$ cat config.mk
export PLATFORM = asap7
export DESIGN_NAME = biquad_coeff_ctrl_flat
export DESIGN_NICKNAME = d
export VERILOG_FILES = /design/src/rtl/dsp_pkg.sv /design/src/rtl/biquad_coeff_ctrl_if.sv /design/src/rtl/biquad_frame_counter.sv /design/src/rtl/biquad_coeff_ctrl.sv /design/src/flat_wrapper.sv
export SDC_FILE = /design/constraint.sdc
export NUM_CORES = 1
export LEC_CHECK = 0
export BUFFER_PORTS_ARGS = -buffer_cell BUFx2_ASAP7_75t_R
export CORE_MARGIN = 1.2
export CORE_UTILIZATION = 60
export CORNER = WC
export DETAILED_ROUTE_END_ITERATION = 8
export GPL_TIMING_DRIVEN = 0
export PLACE_DENSITY = 0.94
export SYNTH_ARGS = -nofsm -noshare
export SYNTH_HDL_FRONTEND = slang
export SYNTH_SLANG_ARGS = --single-unit
$ cat constraint.sdc
# times in ps, capacitances in fF
create_clock -name clk -period 663 [get_ports clk]
set_input_delay 165.75 -clock clk [delete_from_list [all_inputs] [get_ports clk]]
set_output_delay 165.75 -clock clk [all_outputs]
set_load 2 [all_outputs]
$ cat src/rtl/dsp_pkg.sv
// Shared DSP control definitions: coefficient indices, Q1.15 width, biquad controller FSM encoding.
package dsp_pkg;

  localparam int unsigned Q15_WIDTH  = 16;
  localparam int unsigned NUM_COEFFS = 5;
  localparam int unsigned COEF_ID_W  = 3;

  localparam logic [COEF_ID_W-1:0] COEF_B0 = 3'd0;
  localparam logic [COEF_ID_W-1:0] COEF_B1 = 3'd1;
  localparam logic [COEF_ID_W-1:0] COEF_B2 = 3'd2;
  localparam logic [COEF_ID_W-1:0] COEF_A1 = 3'd3;
  localparam logic [COEF_ID_W-1:0] COEF_A2 = 3'd4;

  typedef enum logic [2:0] {
    BQC_IDLE  = 3'd0,
    BQC_ARMED = 3'd1,
    BQC_CLEAR = 3'd2,
    BQC_LOAD  = 3'd3,
    BQC_DONE  = 3'd4
  } bqc_state_e;

  // Counter width for a modulo-n counter, never narrower than one bit.
  function automatic int unsigned cnt_width(input int unsigned n);
    return (n <= 1) ? 1 : $clog2(n);
  endfunction

endpackage

$ cat src/rtl/biquad_coeff_ctrl_if.sv
// Host config, sample stream and coefficient-write bus of the biquad coefficient controller.
interface biquad_coeff_ctrl_if #(
  parameter int unsigned COEFF_WIDTH = 16,
  parameter int unsigned DATA_WIDTH  = 16
);
  logic                   cfg_wr;
  logic [2:0]             cfg_addr;
  logic [COEFF_WIDTH-1:0] cfg_data;
  logic                   commit;
  logic                   busy;
  logic                   done;
  logic [DATA_WIDTH-1:0]  up_tdata;
  logic                   up_tvalid;
  logic                   up_tready;
  logic [DATA_WIDTH-1:0]  dn_tdata;
  logic                   dn_tvalid;
  logic                   dn_tready;
  logic                   coeff_wr;
  logic [2:0]             coeff_id;
  logic [COEFF_WIDTH-1:0] coeff_w;
  logic                   flt_clear;

  // Controller side.
  modport slave (
    input  cfg_wr, cfg_addr, cfg_data, commit,
    input  up_tdata, up_tvalid, dn_tready,
    output busy, done, up_tready, dn_tdata, dn_tvalid,
    output coeff_wr, coeff_id, coeff_w, flt_clear
  );

  // Host / stream / filter side.
  modport master (
    output cfg_wr, cfg_addr, cfg_data, commit,
    output up_tdata, up_tvalid, dn_tready,
    input  busy, done, up_tready, dn_tdata, dn_tvalid,
    input  coeff_wr, coeff_id, coeff_w, flt_clear
  );
endinterface

$ cat src/rtl/biquad_frame_counter.sv
// Modulo-FRAME_LEN stream handshake counter; last_sample flags the final sample slot of a frame.
module biquad_frame_counter
  import dsp_pkg::*;
#(
  parameter int unsigned FRAME_LEN = 1
) (
  input  logic clk,
  input  logic rst,
  input  logic hs,
  output logic last_sample
);

  localparam int unsigned CNT_W = cnt_width(FRAME_LEN);
  localparam logic [CNT_W-1:0] LAST_IDX = CNT_W'(FRAME_LEN - 1);

  logic [CNT_W-1:0] cnt_q, cnt_d;

  // Advance on every handshake, wrapping after the last sample of the frame.
  always_comb begin
    cnt_d = cnt_q;
    if (hs) begin
      cnt_d = (cnt_q == LAST_IDX) ? '0 : cnt_q + CNT_W'(1);
    end
  end

  // Counter register.
  always_ff @(posedge clk) begin
    if (rst) cnt_q <= '0;
    else     cnt_q <= cnt_d;
  end

  assign last_sample = (cnt_q == LAST_IDX);

endmodule

$ cat src/rtl/biquad_coeff_ctrl.sv
// Biquad coefficient-update sequencer: shadow bank, snapshot, frame-aligned stall and
// five-write coefficient load so the filter never sees a mixed coefficient set.
// Optional: define BIQUAD_CTRL_STATE_CLEAR_EN to pulse flt_clear for CLR_CYCLES before the load.
module biquad_coeff_ctrl
  import dsp_pkg::*;
#(
  parameter int unsigned COEFF_WIDTH = Q15_WIDTH,
  parameter int unsigned DATA_WIDTH  = 16,
  parameter int unsigned FRAME_LEN   = 1,
  parameter int unsigned CLR_CYCLES  = 2
) (
  input logic          clk,
  input logic          rst,
  biquad_coeff_ctrl_if.slave bus
);

  if (FRAME_LEN < 1) begin : g_bad_frame_len
    $error("FRAME_LEN must be at least 1");
  end
  if (CLR_CYCLES < 1) begin : g_bad_clr_cycles
    $error("CLR_CYCLES must be at least 1");
  end

`ifdef BIQUAD_CTRL_STATE_CLEAR_EN
  localparam bqc_state_e UPDATE_ST = BQC_CLEAR;
  localparam int unsigned CLR_W = cnt_width(CLR_CYCLES);
  localparam logic [CLR_W-1:0] CLR_LAST = CLR_W'(CLR_CYCLES - 1);
`else
  localparam bqc_state_e UPDATE_ST = BQC_LOAD;
`endif
  // FRAME_LEN==1 needs no boundary wait, so commits go straight to the update.
  localparam bqc_state_e ENTRY_ST = (FRAME_LEN == 1) ? UPDATE_ST : BQC_ARMED;

  bqc_state_e state_q, state_d;

  logic [COEFF_WIDTH-1:0] shadow_q [NUM_COEFFS];
  logic [COEFF_WIDTH-1:0] shadow_d [NUM_COEFFS];
  logic [COEFF_WIDTH-1:0] snap_q   [NUM_COEFFS];
  logic [COEFF_WIDTH-1:0] snap_d   [NUM_COEFFS];

  logic                   pending_q, pending_d;
  logic [COEF_ID_W-1:0]   k_q, k_d;

  logic                   busy_q, busy_d;
  logic                   done_q, done_d;
  logic                   coeff_wr_q, coeff_wr_d;
  logic [COEF_ID_W-1:0]   coeff_id_q, coeff_id_d;
  logic [COEFF_WIDTH-1:0] coeff_w_q, coeff_w_d;

`ifdef BIQUAD_CTRL_STATE_CLEAR_EN
  logic [CLR_W-1:0]       clr_cnt_q, clr_cnt_d;
  logic                   flt_clear_q, flt_clear_d;
`endif

  logic stream_gate;
  logic dn_hs;
  logic last_sample;

  // Stream passthrough, gated while the filter is being cleared or reloaded.
  assign stream_gate   = (state_q == BQC_LOAD) || (state_q == BQC_CLEAR);
  assign bus.dn_tdata  = bus.up_tdata;
  assign bus.dn_tvalid = bus.up_tvalid & ~stream_gate;
  assign bus.up_tready = bus.dn_tready & ~stream_gate;
  assign dn_hs         = bus.dn_tvalid & bus.dn_tready;

  // Frame position tracker for boundary-aligned commits.
  biquad_frame_counter #(
    .FRAME_LEN (FRAME_LEN)
  ) u_frame_cnt (
    .clk         (clk),
    .rst         (rst),
    .hs          (dn_hs),
    .last_sample (last_sample)
  );

  // Shadow writes, sequencing FSM and registered load-bus outputs.
  always_comb begin
    state_d    = state_q;
    shadow_d   = shadow_q;
    snap_d     = snap_q;
    pending_d  = pending_q;
    k_d        = k_q;
    coeff_id_d = coeff_id_q;
    coeff_w_d  = coeff_w_q;
`ifdef BIQUAD_CTRL_STATE_CLEAR_EN
    clr_cnt_d  = clr_cnt_q;
`endif

    for (int i = 0; i < NUM_COEFFS; i++) begin
      if (bus.cfg_wr && (bus.cfg_addr == COEF_ID_W'(i))) shadow_d[i] = bus.cfg_data;
    end

    case (state_q)
      BQC_IDLE: begin
        if (bus.commit) begin
          snap_d  = shadow_q;
          k_d     = COEF_B0;
          state_d = ENTRY_ST;
`ifdef BIQUAD_CTRL_STATE_CLEAR_EN
          clr_cnt_d = '0;
`endif
        end
      end
      BQC_ARMED: begin
        if (bus.commit) pending_d = 1'b1;
        if (dn_hs && last_sample) state_d = UPDATE_ST;
      end
      BQC_CLEAR: begin
        if (bus.commit) pending_d = 1'b1;
`ifdef BIQUAD_CTRL_STATE_CLEAR_EN
        if (clr_cnt_q == CLR_LAST) state_d = BQC_LOAD;
        else                       clr_cnt_d = clr_cnt_q + CLR_W'(1);
`else
        state_d = BQC_LOAD;
`endif
      end
      BQC_LOAD: begin
        if (bus.commit) pending_d = 1'b1;
        if (k_q == COEF_A2) state_d = BQC_DONE;
        else                k_d = k_q + COEF_ID_W'(1);
      end
      BQC_DONE: begin
        // A commit arriving in DONE is folded into the pending request.
        if (pending_q || bus.commit) begin
          pending_d = 1'b0;
          snap_d    = shadow_q;
          k_d       = COEF_B0;
          state_d   = ENTRY_ST;
`ifdef BIQUAD_CTRL_STATE_CLEAR_EN
          clr_cnt_d = '0;
`endif
        end else begin
          state_d = BQC_IDLE;
        end
      end
      default: state_d = BQC_IDLE;
    endcase

    busy_d     = (state_d == BQC_ARMED) || (state_d == BQC_CLEAR) || (state_d == BQC_LOAD);
    done_d     = (state_d == BQC_DONE);
    coeff_wr_d = (state_d == BQC_LOAD);
    if (state_d == BQC_LOAD) begin
      coeff_id_d = k_d;
      for (int i = 0; i < NUM_COEFFS; i++) begin
        if (k_d == COEF_ID_W'(i)) coeff_w_d = snap_d[i];
      end
    end
`ifdef BIQUAD_CTRL_STATE_CLEAR_EN
    flt_clear_d = (state_d == BQC_CLEAR);
`endif
  end

  // State, bank and output registers.
  always_ff @(posedge clk) begin
    if (rst) begin
      state_q    <= BQC_IDLE;
      shadow_q   <= '{default: '0};
      snap_q     <= '{default: '0};
      pending_q  <= 1'b0;
      k_q        <= '0;
      busy_q     <= 1'b0;
      done_q     <= 1'b0;
      coeff_wr_q <= 1'b0;
      coeff_id_q <= '0;
      coeff_w_q  <= '0;
    end else begin
      state_q    <= state_d;
      shadow_q   <= shadow_d;
      snap_q     <= snap_d;
      pending_q  <= pending_d;
      k_q        <= k_d;
      busy_q     <= busy_d;
      done_q     <= done_d;
      coeff_wr_q <= coeff_wr_d;
      coeff_id_q <= coeff_id_d;
      coeff_w_q  <= coeff_w_d;
    end
  end

`ifdef BIQUAD_CTRL_STATE_CLEAR_EN
  // Clear-pulse length counter and registered clear request.
  always_ff @(posedge clk) begin
    if (rst) begin
      clr_cnt_q   <= '0;
      flt_clear_q <= 1'b0;
    end else begin
      clr_cnt_q   <= clr_cnt_d;
      flt_clear_q <= flt_clear_d;
    end
  end
  assign bus.flt_clear = flt_clear_q;
`else
  assign bus.flt_clear = 1'b0;
`endif

  assign bus.busy     = busy_q;
  assign bus.done     = done_q;
  assign bus.coeff_wr = coeff_wr_q;
  assign bus.coeff_id = coeff_id_q;
  assign bus.coeff_w  = coeff_w_q;

endmodule

$ cat src/flat_wrapper.sv
// flat-port wrapper written by rule: the top's interface ports become plain ports
module biquad_coeff_ctrl_flat import dsp_pkg::*;
#(
  parameter int unsigned COEFF_WIDTH = Q15_WIDTH,
  parameter int unsigned DATA_WIDTH  = 16,
  parameter int unsigned FRAME_LEN   = 1,
  parameter int unsigned CLR_CYCLES  = 2
)
  (clk, rst, bus_cfg_wr, bus_cfg_addr, bus_cfg_data, bus_commit, bus_up_tdata, bus_up_tvalid, bus_dn_tready, bus_busy, bus_done, bus_up_tready, bus_dn_tdata, bus_dn_tvalid, bus_coeff_wr, bus_coeff_id, bus_coeff_w, bus_flt_clear);
  biquad_coeff_ctrl_if #(.COEFF_WIDTH(COEFF_WIDTH), .DATA_WIDTH(DATA_WIDTH)) bus_i ();
  input logic clk;
  input logic rst;
  input wire logic [$bits(bus_i.cfg_wr)-1:0] bus_cfg_wr;
  input wire logic [$bits(bus_i.cfg_addr)-1:0] bus_cfg_addr;
  input wire logic [$bits(bus_i.cfg_data)-1:0] bus_cfg_data;
  input wire logic [$bits(bus_i.commit)-1:0] bus_commit;
  input wire logic [$bits(bus_i.up_tdata)-1:0] bus_up_tdata;
  input wire logic [$bits(bus_i.up_tvalid)-1:0] bus_up_tvalid;
  input wire logic [$bits(bus_i.dn_tready)-1:0] bus_dn_tready;
  output wire logic [$bits(bus_i.busy)-1:0] bus_busy;
  output wire logic [$bits(bus_i.done)-1:0] bus_done;
  output wire logic [$bits(bus_i.up_tready)-1:0] bus_up_tready;
  output wire logic [$bits(bus_i.dn_tdata)-1:0] bus_dn_tdata;
  output wire logic [$bits(bus_i.dn_tvalid)-1:0] bus_dn_tvalid;
  output wire logic [$bits(bus_i.coeff_wr)-1:0] bus_coeff_wr;
  output wire logic [$bits(bus_i.coeff_id)-1:0] bus_coeff_id;
  output wire logic [$bits(bus_i.coeff_w)-1:0] bus_coeff_w;
  output wire logic [$bits(bus_i.flt_clear)-1:0] bus_flt_clear;
  assign bus_i.cfg_wr = bus_cfg_wr;
  assign bus_i.cfg_addr = bus_cfg_addr;
  assign bus_i.cfg_data = bus_cfg_data;
  assign bus_i.commit = bus_commit;
  assign bus_i.up_tdata = bus_up_tdata;
  assign bus_i.up_tvalid = bus_up_tvalid;
  assign bus_i.dn_tready = bus_dn_tready;
  assign bus_busy = bus_i.busy;
  assign bus_done = bus_i.done;
  assign bus_up_tready = bus_i.up_tready;
  assign bus_dn_tdata = bus_i.dn_tdata;
  assign bus_dn_tvalid = bus_i.dn_tvalid;
  assign bus_coeff_wr = bus_i.coeff_wr;
  assign bus_coeff_id = bus_i.coeff_id;
  assign bus_coeff_w = bus_i.coeff_w;
  assign bus_flt_clear = bus_i.flt_clear;
  biquad_coeff_ctrl #(.COEFF_WIDTH(COEFF_WIDTH), .DATA_WIDTH(DATA_WIDTH), .FRAME_LEN(FRAME_LEN), .CLR_CYCLES(CLR_CYCLES)) u_core (.clk(clk), .rst(rst), .bus(bus_i));
endmodule
Word level (Yosys, flattened, before mapping)
Cells that the tools add are included.
{"block": "word_totals", "ff_bits": 190, "input_bits": 41, "out_inout_bits": 41, "word_cells": 84}
{"block": "op_classes", "n_addsub": 2, "n_eq_ne": 19, "n_mux": 21, "bitwise": 5, "n_reduce_logical": 18}
{"operator": "$mux 80", "count": 2}
{"operator": "$pmux 80 s2", "count": 1}
{"operator": "$mux 16", "count": 5}
{"operator": "$eq 3x2->1 const B", "count": 8}
{"operator": "$mux 3", "count": 6}
{"operator": "$eq 3x3->1 const B", "count": 5}
{"operator": "$pmux 3 s5", "count": 1}
{"operator": "$eq 3x1->1 const B", "count": 4}
{"operator": "$logic_not 3->1", "count": 3}
{"operator": "$pmux 3 s3", "count": 1}
{"operator": "$logic_and 1x1->1", "count": 6}
{"operator": "$reduce_bool 5->1", "count": 1}
{"operator": "$logic_or 1x1->1", "count": 4}
{"operator": "$ne 2x1->1 const B", "count": 2}
{"operator": "$add 3x1->3 const B", "count": 1}
{"operator": "$and 1x1->1", "count": 3}
{"operator": "$mux 1", "count": 3}
{"operator": "$reduce_and 3->1", "count": 1}
{"operator": "$reduce_or 3->1", "count": 1}
{"operator": "$mux 2", "count": 1}
{"operator": "$not 1->1", "count": 2}
{"operator": "$pmux 1 s2", "count": 1}
{"operator": "$reduce_and 2->1", "count": 1}
{"operator": "$reduce_bool 2->1", "count": 1}
{"operator": "$add 1x1->1 const B", "count": 1}

Longest topological paths before layout
Gate-level depths: netlist of run 1.
{"block": "logic_depth", "depth_word": 11, "mapped_depth": 13}

By module
From an unflattened synthesis of run 1, not the netlist that was laid out.
{"block": "hier_totals", "hier_cells": 964, "area_unflattened_um2": 125.913}
{"module": "biquad_coeff_ctrl", "instances": 1, "cells_per_inst": 962, "area_each_um2": 125.796, "seq_area_each_um2": 54.238}
{"module": "biquad_frame_counter", "instances": 1, "cells_per_inst": 2, "area_each_um2": 0.117, "seq_area_each_um2": 0.000}

Worst setup path after synthesis of run 1
Ideal clock, no wire load.
{"block": "synth_timing", "path_kind": "input port to flip-flop", "start": "in bus_commit", "end": "reg u_core.coeff_w_q[10] (netlist: u_core.bus.coeff_w[10])", "setup_ps": 8.2, "arrival_time_ps": 537.1, "t_required_ps": 654.8, "slack_ps": 117.7, "path_stages": 12, "path_buffers": 5, "cell_sequence": "INVx1 AO21x1 BUFx6f AO21x1 BUFx6f AO21x1 BUFx6f BUFx12f AOI21x1 OR4x1 AO32x1 BUFx3"}
{"block": "synth_via", "elab_chain_len": 8, "elab_cells_between_ends": 23}
{"item": "start, declared", "line_no": "flat_wrapper.sv:16", "source": "input wire logic [$bits(bus_i.commit)-1:0] bus_commit;"}
{"item": "$logic_or 1x1->1", "line_no": "biquad_coeff_ctrl.sv:124", "source": "if (pending_q || bus.commit) begin"}
{"item": "$mux 3 / $mux 80 (equally long branches)", "line_no": "biquad_coeff_ctrl.sv:124"}
{"item": "$pmux 3 s3 / $pmux 80 s2 (equally long branches)", "line_no": "biquad_coeff_ctrl.sv:93", "source": "case (state_q)"}
{"item": "$eq 3x1->1 / $mux 16 (equally long branches)", "line_no": "biquad_coeff_ctrl.sv:145", "source": "if (k_d == COEF_ID_W'(i)) coeff_w_d = snap_d[i];"}
{"item": "$mux 16 (4 in a row)", "line_no": "biquad_coeff_ctrl.sv:145"}
{"item": "end signal, assigned", "line_no": "biquad_coeff_ctrl.sv:176", "source": "coeff_w_q <= coeff_w_d;"}
{"item": "end, declared", "line_no": "biquad_coeff_ctrl.sv:48", "source": "logic [COEFF_WIDTH-1:0] coeff_w_q, coeff_w_d;"}
Parallel ways exist; a longest one is shown, timed or not. The select of a mux whose other input is x is not followed.
A chain may end at the register's enable or synchronous reset.

==> impl_metrics.sql, run 1 <==
INSERT INTO impl_metrics (metric_group, metric, value, unit) VALUES
('clocking', 'tritoncts.num_buffers', '17', ''),
('timing', 'timing.final.crit_period', '570', 'ps'),
('clocking', 'tritoncts', 'built', ''),
('synthesis', 'synth-simple-area-share', '22.4', '%'),
('synthesis', 'synth.top_cells.by_area', 'DFFHQNx1, BUFx2, OA211x2', ''),
('synthesis', 'mappedNetlistArea', '129', 'µm²'),
('finish', 'drive_gt1_share', '44.8', '%'),
('finish', 'areaGrowthSynthToFinish', '10.3', '%'),
('place', 'detailed_place_hpwl', '2.10', 'mm'),
('global_routing', 'wire_length_of_the_first_global_routing_pass', '4.22', 'mm'),
('die', 'design.die.area', '292', 'µm²'),
('clocking', 'clock_sinks', '186', ''),
('die', 'effective_utilization_at_floorplan', '61.7', '%'),
('place', 'place_ws', '46.0', 'ps'),
('synthesis', 'postSynth.asyncResetShare', '0', '%'),
('die', 'io_pins', '82', ''),
('synthesis', 'synth_xor_area_share', '0', '%'),
('synthesis', 'synthTopCellsByCount', 'BUFx2, DFFHQNx1, NAND2x1, NOR2x1, OA211x2', ''),
('place', 'placement.io_buffers', '63', ''),
('route', 'drt_wl_total', '2.78', 'mm'),
('synthesis', 'yosysWarnings', '1', ''),
('global_routing', 'grt_start_max_net_pins', '17', ''),
('timing', 'timing.final.crit_share', '86.0', '%'),
('flow_run', 'timing.max_cap.violations', '0', ''),
('synthesis', 'synth-seq-cells', '186', ''),
('pwr', 'power_report.internal_total', '465', 'µW'),
('synthesis', 'syn-num-nets', '1061', ''),
('route', 'drc_errors', '0', ''),
('pwr', 'net-switching-power', '167', 'µW'),
('finish', 'register_area', '54.2', 'µm²'),
('worst_setup_path', 'critical_path.startpoint_type', 'flop', ''),
('finish', 'fillCellCount', '1007', ''),
('clocking', 'post_cts.resized_instances', '0', ''),
('timing', 'setup_total_negative_slack', '0', 'ps'),
('synthesis', 'synth-compound-area-share', '21.5', '%'),
('run_status', 'result_of_the_run', 'finished, final reports clean', ''),
('clocking', 'path_clk_slew', '26', 'ps'),
('worst_setup_path', 'critical_path.slowest_cell', 'DFFHQNx1', ''),
('timing', 'report.final.slew_viol_count', '0', ''),
('finish', 'multi_input_logic_area', '56.8', 'µm²'),
('synthesis', 'combinational_family_with_the_most_area_after_synthesis', 'simple AND/OR/NAND/NOR gates', ''),
('global_routing', 'grt-ovfl-total', '0', ''),
('hold_path', 'min-delay-path-class', 'reg2reg', ''),
('die', 'core_area', '209', 'µm²'),
('worst_setup_path', 'worstPathCellList', 'BUFx3, NAND2x2, AO21x1, BUFx6f, AO21x1, BUFx6f, AO21x1, BUFx6f, BUFx12f, AOI21x1, OR4x1, AO32x1, BUFx3', ''),
('route', 'ant_nets', '0', ''),
('finish', 'fin_nets', '1143', ''),
('global_routing', 'groute.usage.overall', '11.6', '%'),
('route', 'route.vias.total', '9091', ''),
('place', 'place_congestion', '0.587', ''),
('synthesis', 'post_synth.cell_area_avg', '0.127', 'µm²'),
('die', 'num_rows', '53', ''),
('timing', 'report.final.setup_viol', '0', ''),
('route', 'viasPerCell', '7.45', ''),
('die', 'chipHeight', '17.1', 'µm'),
('die', 'chipWidth', '17.1', 'µm'),
('timing', 'timing.slew.headroom', '57.9', '%'),
('clocking', 'clkLatencyLatePin', '129', 'ps'),
('clocking', 'cts_max_path_buffers', '2', ''),
('pwr', 'power.static_leakage', '1.99', 'µW'),
('worst_setup_path', 'timing.critical_path.fanout_max', '10', ''),
('pwr', 'comb_power_share', '19.1', '%'),
('synthesis', 'syn-instance-count', '1020', ''),
('route', 'drt_first_pass_iters', '5', ''),
('pwr', 'power_switching_share', '26.3', '%'),
('worst_setup_path', 'worst_setup_path_end_kind', 'flop', ''),
('synthesis', 'synth_largest_area_cell', 'DFFHQNx1', ''),
('worst_setup_path', 'critPathKind', 'reg2reg', ''),
('global_routing', 'number_of_global_route_vias_before_repair', '8001', ''),
('clocking', 'postCtsSetupBuffers', '0', ''),
('clocking', 'hold_fix_buffers_cts', '0', '');
==> kinds of logic (layout without fill, tap and decap cells) <==
kind of cell / count (synthesis) / count (layout)
other cells: 1 / 1
flops: 186 / 186
buf+inv: 258 / 353
compound gates: 249 / 249
simple gates: 326 / 326
==> metrics by stage <==
step	power (µW)	area [µm²]
6_report	634	143
5_1_grt	646	143
3_3_place_gp	422	137
2_1_floorplan	401	129
3_5_place_dp	424	137
4_1_cts	631	143
==> area by class of cell <==
type	count	area share (%)
clock buffer	26	3.38
tap	106	2.17
tie	1	0.0307
clock inverter	6	0.542
multi-input combinational	575	39.8
timing repair buffer	63	3.22
buffer	206	11.2
inverter	52	1.64
sequential	186	38.0
==> power by group through the flow <==
stage / clock network, µW / registers, µW / logic [µW]
floorplan: 0 / 303 / 98.4
global placement: 0 / 304 / 117
detailed placement: 0 / 305 / 119
CTS: 215 / 296 / 120
global route: 224 / 297 / 126
finish: 217 / 296 / 121
==> state kept, by name (all words and copies together), names as in the netlist <==
name	flops
u_core.bus.busy	1
u_core.bus.coeff_id	3
u_core.bus.coeff_w	16
u_core.bus.coeff_wr	1
u_core.k_q	3
u_core.pending_q	1
u_core.shadow_q	80
u_core.snap_q	80
u_core.state_q	1
==> critical path: cells and delay by family, from the launching register on <==
family	cells	cell delay [ps]
buf+inv	6	212
simple gates	2	97
flops	1	77
compound gates	5	173
==> per-layer routing <==
metal  part of all wire [%]  wire length (µm)  GRT usage, %  up-vias
M6                        0                 0             0        0
M7                        0                 0             0        -
M3                       46              1290          22.4      721
M1                        -                 -             -     3469
M4                       14               395          3.10       65
M2                       37              1030          28.5     4834
M5                      2.7                74          2.68        2
==> cell usage in the layout, fill, tap and decap left out, types with 20 or more instances in the layout <==
cell      synthesis  layout
INVx1            49      49
NAND2x1         101     101
DFFHQNx1        186     186
AND3x1           20      20
NOR2x1          101     101
BUFx2           186     253
AO21x1           56      56
OA211x2          99      99
OA21x2           22      22
AND2x2           51      51
==> final timing paths <==
| check | from | end | slack, ps | cells after the start |
|---|---|---|---|---|
| setup / recovery | u_core.bus.coeff_wr | u_core.bus.coeff_w[6] | 93 | 13 |
| hold reg to reg | u_core.snap_q[34] | u_core.snap_q[34] | 100 | 2 |
| setup reg to reg | u_core.bus.coeff_wr | u_core.bus.coeff_w[6] | 93 | 13 |
| hold / removal | u_core.snap_q[34] | u_core.snap_q[34] | 100 | 2 |
No activity file was read; power rests on OpenSTA's default activity.
==> run 2, diff against run 1 <==
- PLACE_DENSITY: 0.94 -> 0.82
==> run 2 against run 1 <==
Net effect:
- utilization grew 0.38 points
- critical path depth is 3 lower
- largest cell class unchanged
- worst hold slack hardly changed
- critical endpoint is now u_core.bus.coeff_w[7]
- count of clock-buffer cells in the layout fell by 2
- register-to-register slack is essentially flat
- sequential cell count unchanged
==> impl_metrics.sql, run 2 (synthesis results as in run 1) <==
INSERT INTO impl_metrics (metric_group, metric, value, unit) VALUES
('finish', 'areaGrowthSynthToFinish', '10.9', '%'),
('finish', 'layout_commonest_cell', 'BUFx2', ''),
('die', 'core_area', '209', 'µm²'),
('worst_setup_path', 'critPathKind', 'reg2reg', ''),
('die', 'chipWidth', '17.1', 'µm'),
('timing', 'worst_pin_slew', '139', 'ps'),
('die', 'io_pins', '82', ''),
('clocking', 'clkLatencyLatePin', '128', 'ps'),
('timing', 'timing.slew.headroom', '56.5', '%'),
('finish', 'fin_nets', '1143', ''),
('route', 'route.vias.total', '8831', ''),
('die', 'design.die.area', '292', 'µm²'),
('clocking', 'hold_fix_buffers_cts', '0', ''),
('timing', 'rsz_0062_raised_after_global_routing', 'no', ''),
('clocking', 'cts_max_path_buffers', '2', ''),
('worst_setup_path', 'critical_path.startpoint_type', 'flop', ''),
('worst_setup_path', 'worstPathCellList', 'BUFx6f, OR2x2, AOI21x1, OA31x2, BUFx2, AO221x1, AOI21x1, OR4x1, AO32x1, BUFx3', ''),
('global_routing', 'groute.usage.overall', '11.3', '%'),
('route', 'drc_errors', '0', ''),
('worst_setup_path', 'worst-endpoint-required', '784', 'ps'),
('route', 'wl_per_cell', '2.22', 'µm'),
('worst_setup_path', 'worst_setup_path_end_kind', 'flop', ''),
('clocking', 'post_cts.resized_instances', '0', ''),
('clocking', 'tritoncts.num_buffers', '17', ''),
('worst_setup_path', 'timing.critical_path.slowest_cell_delay', '81', 'ps'),
('place', 'place_congestion', '0.570', ''),
('worst_setup_path', 'crit_arrival', '692', 'ps'),
('clocking', 'h_tree_depth', '4', ''),
('finish', 'fin_util', '68.5', '%'),
('global_routing', 'wire_length_of_the_first_global_routing_pass', '4.09', 'mm'),
('worst_setup_path', 'crit_buf_inv', '3', ''),
('route', 'drt_first_pass_iters', '4', ''),
('clocking', 'path_clk_slew', '26', 'ps'),
('global_routing', 'grt-ovfl-total', '0', ''),
('global_routing', 'number_of_global_route_vias_before_repair', '7551', ''),
('route', 'viasPerCell', '7.23', ''),
('pwr', 'max-vdd-ir-drop', '1.85', 'mV'),
('timing', 'timing.final.crit_share', '86.1', '%'),
('timing', 'timing.final.crit_period', '571', 'ps'),
('pwr', 'power.density', '4500', 'mW/mm²'),
('clocking', 'cts_root_buf', 'BUFx4', ''),
('route', 'drt-initial-drc-count', '205', ''),
('timing', 'max_freq', '1.75', 'GHz'),
('global_routing', 'grt_start_max_net_pins', '17', ''),
('route', 'ant_nets', '0', ''),
('timing', 'final-hold-violation-count', '0', ''),
('place', 'detailed_place_hpwl', '2.07', 'mm'),
('finish', 'leading_cell_types_in_the_layout_fill_and_taps_excluded', 'BUFx2, DFFHQNx1, NAND2x1, NOR2x1, OA211x2', ''),
('die', 'effective_utilization_at_floorplan', '61.7', '%'),
('timing', 'report.final.slew_viol_count', '0', ''),
('die', 'chipHeight', '17.1', 'µm'),
('finish', 'insertedDiodeCount', '0', ''),
('timing', 'setup_total_negative_slack', '0', 'ps'),
('route', 'drt_wl_total', '2.71', 'mm'),
('clocking', 'clock_sinks', '186', ''),
('clocking', 'postCtsSetupBuffers', '0', ''),
('worst_setup_path', 'timing.critical_path.fanout_max', '10', ''),
('worst_setup_path', 'critical_path.slowest_cell', 'DFFHQNx1', ''),
('worst_setup_path', 'critical_path.top_delay_family', 'compound AO/OA/AOI/OAI gates', ''),
('worst_setup_path', 'path_common_cell', 'AOI21x1', ''),
('run_status', 'result_of_the_run', 'finished, final reports clean', ''),
('place', 'placement.io_buffers', '63', ''),
('die', 'num_rows', '53', ''),
('clocking', 'tritoncts', 'built', ''),
('pwr', 'power.static_leakage', '2.00', 'µW'),
('hold_path', 'min-delay-path-class', 'reg2reg', ''),
('timing', 'report.final.setup_viol', '0', ''),
('timing', 'final.setup_skew', '9.51', 'ps'),
('flow_run', 'timing.max_cap.violations', '0', ''),
('finish', 'drive_gt1_share', '44.8', '%');
==> run 2: cell type report <==
type | count | area [µm²]
Sequential cell | 186 | 54.2
Tap cell | 106 | 3.09
Tie cell | 1 | 0.0437
Clock inverter | 8 | 1.36
Fill cell | 1075 | 66.0
Inverter | 52 | 2.33
Multi-Input combinational cell | 575 | 56.8
Clock buffer | 24 | 5.04
Buffer | 206 | 15.9
Timing Repair Buffer | 63 | 4.59
==> run 2: per-layer routing <==
layer  up-vias  routed length [µm]  GRT usage (%)
M7           -                   0              0
M6           0                   0              0
M5           0                  44           2.07
M4          51                 333           3.18
M3         550                1220           20.7
M2        4761                1120           29.7
M1        3469                   -              -
==> run 2: path summary, 6_finish.rpt <==
| check | from | to | slack [ps] | cells past startpoint |
|---|---|---|---|---|
| worst max register to register | u_core.state_q[2] | u_core.bus.coeff_w[7] | 92 | 10 |
| worst max-delay path | u_core.state_q[2] | u_core.bus.coeff_w[7] | 92 | 10 |
| worst min-delay path | u_core.snap_q[24] | u_core.snap_q[24] | 100 | 2 |
| worst min register to register | u_core.snap_q[24] | u_core.snap_q[24] | 100 | 2 |
==> run 2: where the power goes <==
group          leakage (µW)  switching [µW]  internal, µW  total (µW)
logic                  1.39            61.6          57.4         120
registers             0.490            8.08           287         296
clock network         0.118            99.1           130         230
total                  2.00             169           475         646
==> run 2: worst reg2reg max path, stage by stage, from the launching register on <==
cell and delay (ps):
DFFHQNx1 81, BUFx6f 39, OR2x2 40, AOI21x1 53, OA31x2 81, BUFx2 53, AO221x1 54, AOI21x1 24
OR4x1 66, AO32x1 48, BUFx3 27
==> run 2: per-stage QoR <==
stage,instances,power (µW),hold slack [ps],setup WS [ps],area [µm²]
floorplan,1020,401,95.4,118,129
global placement,1189,423,98.6,47.6,137
detailed placement,1189,424,99.3,47.6,137
CTS,1221,645,98.3,101,143
global route,1221,660,94.9,84.6,143
finish,1221,646,100,92.3,143
==> run 3, diff against run 2 <==
- CTS_BUF_LIST: unset -> BUFx16f_ASAP7_75t_R
==> run 3 against run 2 <==
Net effect:
- final cell count is the same
- largest cell class unchanged
- count of clock-buffer cells in the layout shrank 5
- largest power group unchanged
- clock skew shrank 0.90 ps
- first-iteration DRC count shrank 19%
- non-clock buffer count is the same
- combinational power is essentially flat
- register-to-register slack gained 5 ps
- clock power grew 17%
- global-route usage grew 0.070 points
==> impl_metrics.sql, run 3 (synthesis results as in run 1) <==
INSERT INTO impl_metrics (metric_group, metric, value, unit) VALUES
('die', 'chipWidth', '17.1', 'µm'),
('timing', 'worst_pin_slew', '135', 'ps'),
('route', 'wl_per_cell', '2.23', 'µm'),
('worst_setup_path', 'timing.critical_path.fanout_max', '10', ''),
('worst_setup_path', 'critical_path.startpoint_type', 'flop', ''),
('place', 'placed_cells', '1189', ''),
('timing', 'min_hold_slack', '99.7', 'ps'),
('hold_path', 'min_path_cells', '2', ''),
('timing', 'report.final.setup_viol', '0', ''),
('clocking', 'tritoncts', 'built', ''),
('clocking', 'clkLatencyLatePin', '85', 'ps'),
('route', 'drt_wl_total', '2.73', 'mm'),
('pwr', 'power.density', '4750', 'mW/mm²'),
('worst_setup_path', 'rrSetupSlack', '97', 'ps'),
('run_status', 'result_of_the_run', 'finished, final reports clean', ''),
('timing', 'final-hold-violation-count', '0', ''),
('worst_setup_path', 'worst_setup_path_end_kind', 'flop', ''),
('worst_setup_path', 'r2r_cells', '13', ''),
('route', 'route.vias.total', '8906', ''),
('hold_path', 'hp-start', 'u_core.snap_q[47]', ''),
('clocking', 'postCtsSetupBuffers', '0', ''),
('pwr', 'max-vdd-ir-drop', '2.50', 'mV'),
('timing', 'rsz_0062_raised_after_global_routing', 'no', ''),
('pwr', 'power.static_leakage', '2.03', 'µW'),
('timing', 'timing.slew.headroom', '57.8', '%'),
('finish', 'layout_commonest_cell', 'BUFx2', ''),
('hold_path', 'min-delay-path-class', 'reg2reg', ''),
('clocking', 'path_clk_slew', '18', 'ps'),
('route', 'wl_m2', '1.11', 'mm'),
('clocking', 'post_cts.resized_instances', '0', ''),
('clocking', 'cts_max_path_buffers', '2', ''),
('route', 'viasPerCell', '7.29', ''),
('finish', 'drive_gt1_share', '44.7', '%'),
('worst_setup_path', 'reg2reg_to', 'u_core.bus.coeff_w[7]', ''),
('clocking', 'cts_root_buf', 'BUFx16f', ''),
('die', 'core_area', '209', 'µm²'),
('global_routing', 'groute.usage.overall', '11.4', '%'),
('worst_setup_path', 'crit_arrival', '642', 'ps'),
('timing', 'timing.final.crit_period', '566', 'ps'),
('finish', 'fin_nets', '1143', ''),
('finish', 'insertedDiodeCount', '0', ''),
('route', 'ant_nets', '0', ''),
('route', 'm4_wirelength', '329', 'µm'),
('global_routing', 'number_of_global_route_vias_before_repair', '7650', ''),
('hold_path', 'worstHoldEndpoint', 'u_core.snap_q[47]', ''),
('route', 'drc_errors', '0', ''),
('place', 'placement.io_buffers', '63', ''),
('finish', 'leading_cell_types_in_the_layout_fill_and_taps_excluded', 'BUFx2, DFFHQNx1, NAND2x1, NOR2x1, OA211x2', ''),
('finish', 'layoutNonFillerInstCount', '1221', ''),
('die', 'io_pins', '82', ''),
('finish', 'areaGrowthSynthToFinish', '11.9', '%'),
('global_routing', 'grt-ovfl-total', '0', ''),
('route', 'drt-initial-drc-count', '167', ''),
('global_routing', 'wire_length_of_the_first_global_routing_pass', '4.12', 'mm'),
('clocking', 'clock_sinks', '186', ''),
('die', 'num_rows', '53', ''),
('route', 'drt_first_pass_iters', '4', ''),
('place', 'dpl_cell_area', '137', 'µm²'),
('route', 'm3RoutedLength', '1.23', 'mm'),
('clocking', 'hold_fix_buffers_cts', '0', ''),
('global_routing', 'grt_start_max_net_pins', '17', ''),
('die', 'effective_utilization_at_floorplan', '61.7', '%'),
('timing', 'max_freq', '1.77', 'GHz'),
('timing', 'setup_total_negative_slack', '0', 'ps'),
('clocking', 'tritoncts.num_buffers', '17', ''),
('flow_run', 'timing.max_cap.violations', '0', ''),
('worst_setup_path', 'worst-endpoint-required', '740', 'ps'),
('finish', 'finalInstanceArea', '145', 'µm²'),
('worst_setup_path', 'worst_r2r_startpoint', 'u_core.bus.coeff_wr', ''),
('die', 'chipHeight', '17.1', 'µm'),
('clocking', 'h_tree_depth', '4', ''),
('worst_setup_path', 'critPathKind', 'reg2reg', ''),
('timing', 'timing.final.crit_share', '85.3', '%'),
('timing', 'final.setup_skew', '8.61', 'ps'),
('timing', 'report.final.slew_viol_count', '0', ''),
('place', 'detailed_place_hpwl', '2.07', 'mm'),
('place', 'place_congestion', '0.570', ''),
('die', 'design.die.area', '292', 'µm²');
## run 3: cell types whose count changed in the layout (fill, tap and decap cells not counted), sizes merged
cell / change
BUF: -5
INV: +5
## run 3: through the flow
| stage | setup WS (ps) | power, µW | util [%] |
|---|---|---|---|
| after floorplan | 118 | 401 | - |
| after global placement | 47.6 | 423 | 65.4 |
| after detailed placement | 47.6 | 424 | 65.4 |
| after CTS | 101 | 687 | 69.1 |
| after global routing | 86.3 | 702 | 69.1 |
| final | 97.5 | 687 | 69.1 |
## run 3: where the power goes
part,leakage (µW),total [µW],internal (µW),switching (µW)
Clock,0.150,269,160,109
Combinational,1.39,120,57.4,61.7
Sequential,0.490,298,289,8.10
## run 3: worst max path at each step
stage / endpoint / slack [ps] / from
after CTS: u_core.bus.coeff_w[8] / 101 / u_core.bus.coeff_wr
after global routing: u_core.bus.coeff_w[8] / 86 / u_core.bus.coeff_wr
after detailed placement: u_core.bus.coeff_w[8] / 48 / bus_commit
final: u_core.bus.coeff_w[7] / 97 / u_core.bus.coeff_wr
after global placement: u_core.bus.coeff_w[8] / 48 / bus_commit
after floorplan: u_core.bus.coeff_w[10] / 118 / bus_commit
## run 3: critical path, stage by stage, from the launching register on
cell      delay (ps)
DFFHQNx1          74
BUFx3             47
NAND2x2           30
AO21x1            33
BUFx6f            32
AO21x1            35
BUFx6f            35
AO21x1            34
BUFx6f            35
BUFx12f           34
AOI21x1           22
OR4x1             65
AO32x1            48
BUFx3             27
## run 3: layer usage
metal	global-route usage [%]	part of all wire (%)	up-vias
M7	0	0	-
M6	0	0	0
M5	2.43	1.9	0
M4	2.60	12	51
M3	21.0	45	602
M2	29.8	41	4784
M1	-	-	3469
## run 3: area by class of cell
class / count / area [µm²]
plain buffers: 206 / 15.9
clock buffers: 19 / 6.09
clock inverters: 13 / 1.63
fillers: 1067 / 64.7
inverters: 52 / 2.33
multi-input cells: 575 / 56.8
flip-flops and latches: 186 / 54.2
well taps: 106 / 3.09
tie cells: 1 / 0.0437
repair buffers: 63 / 4.59
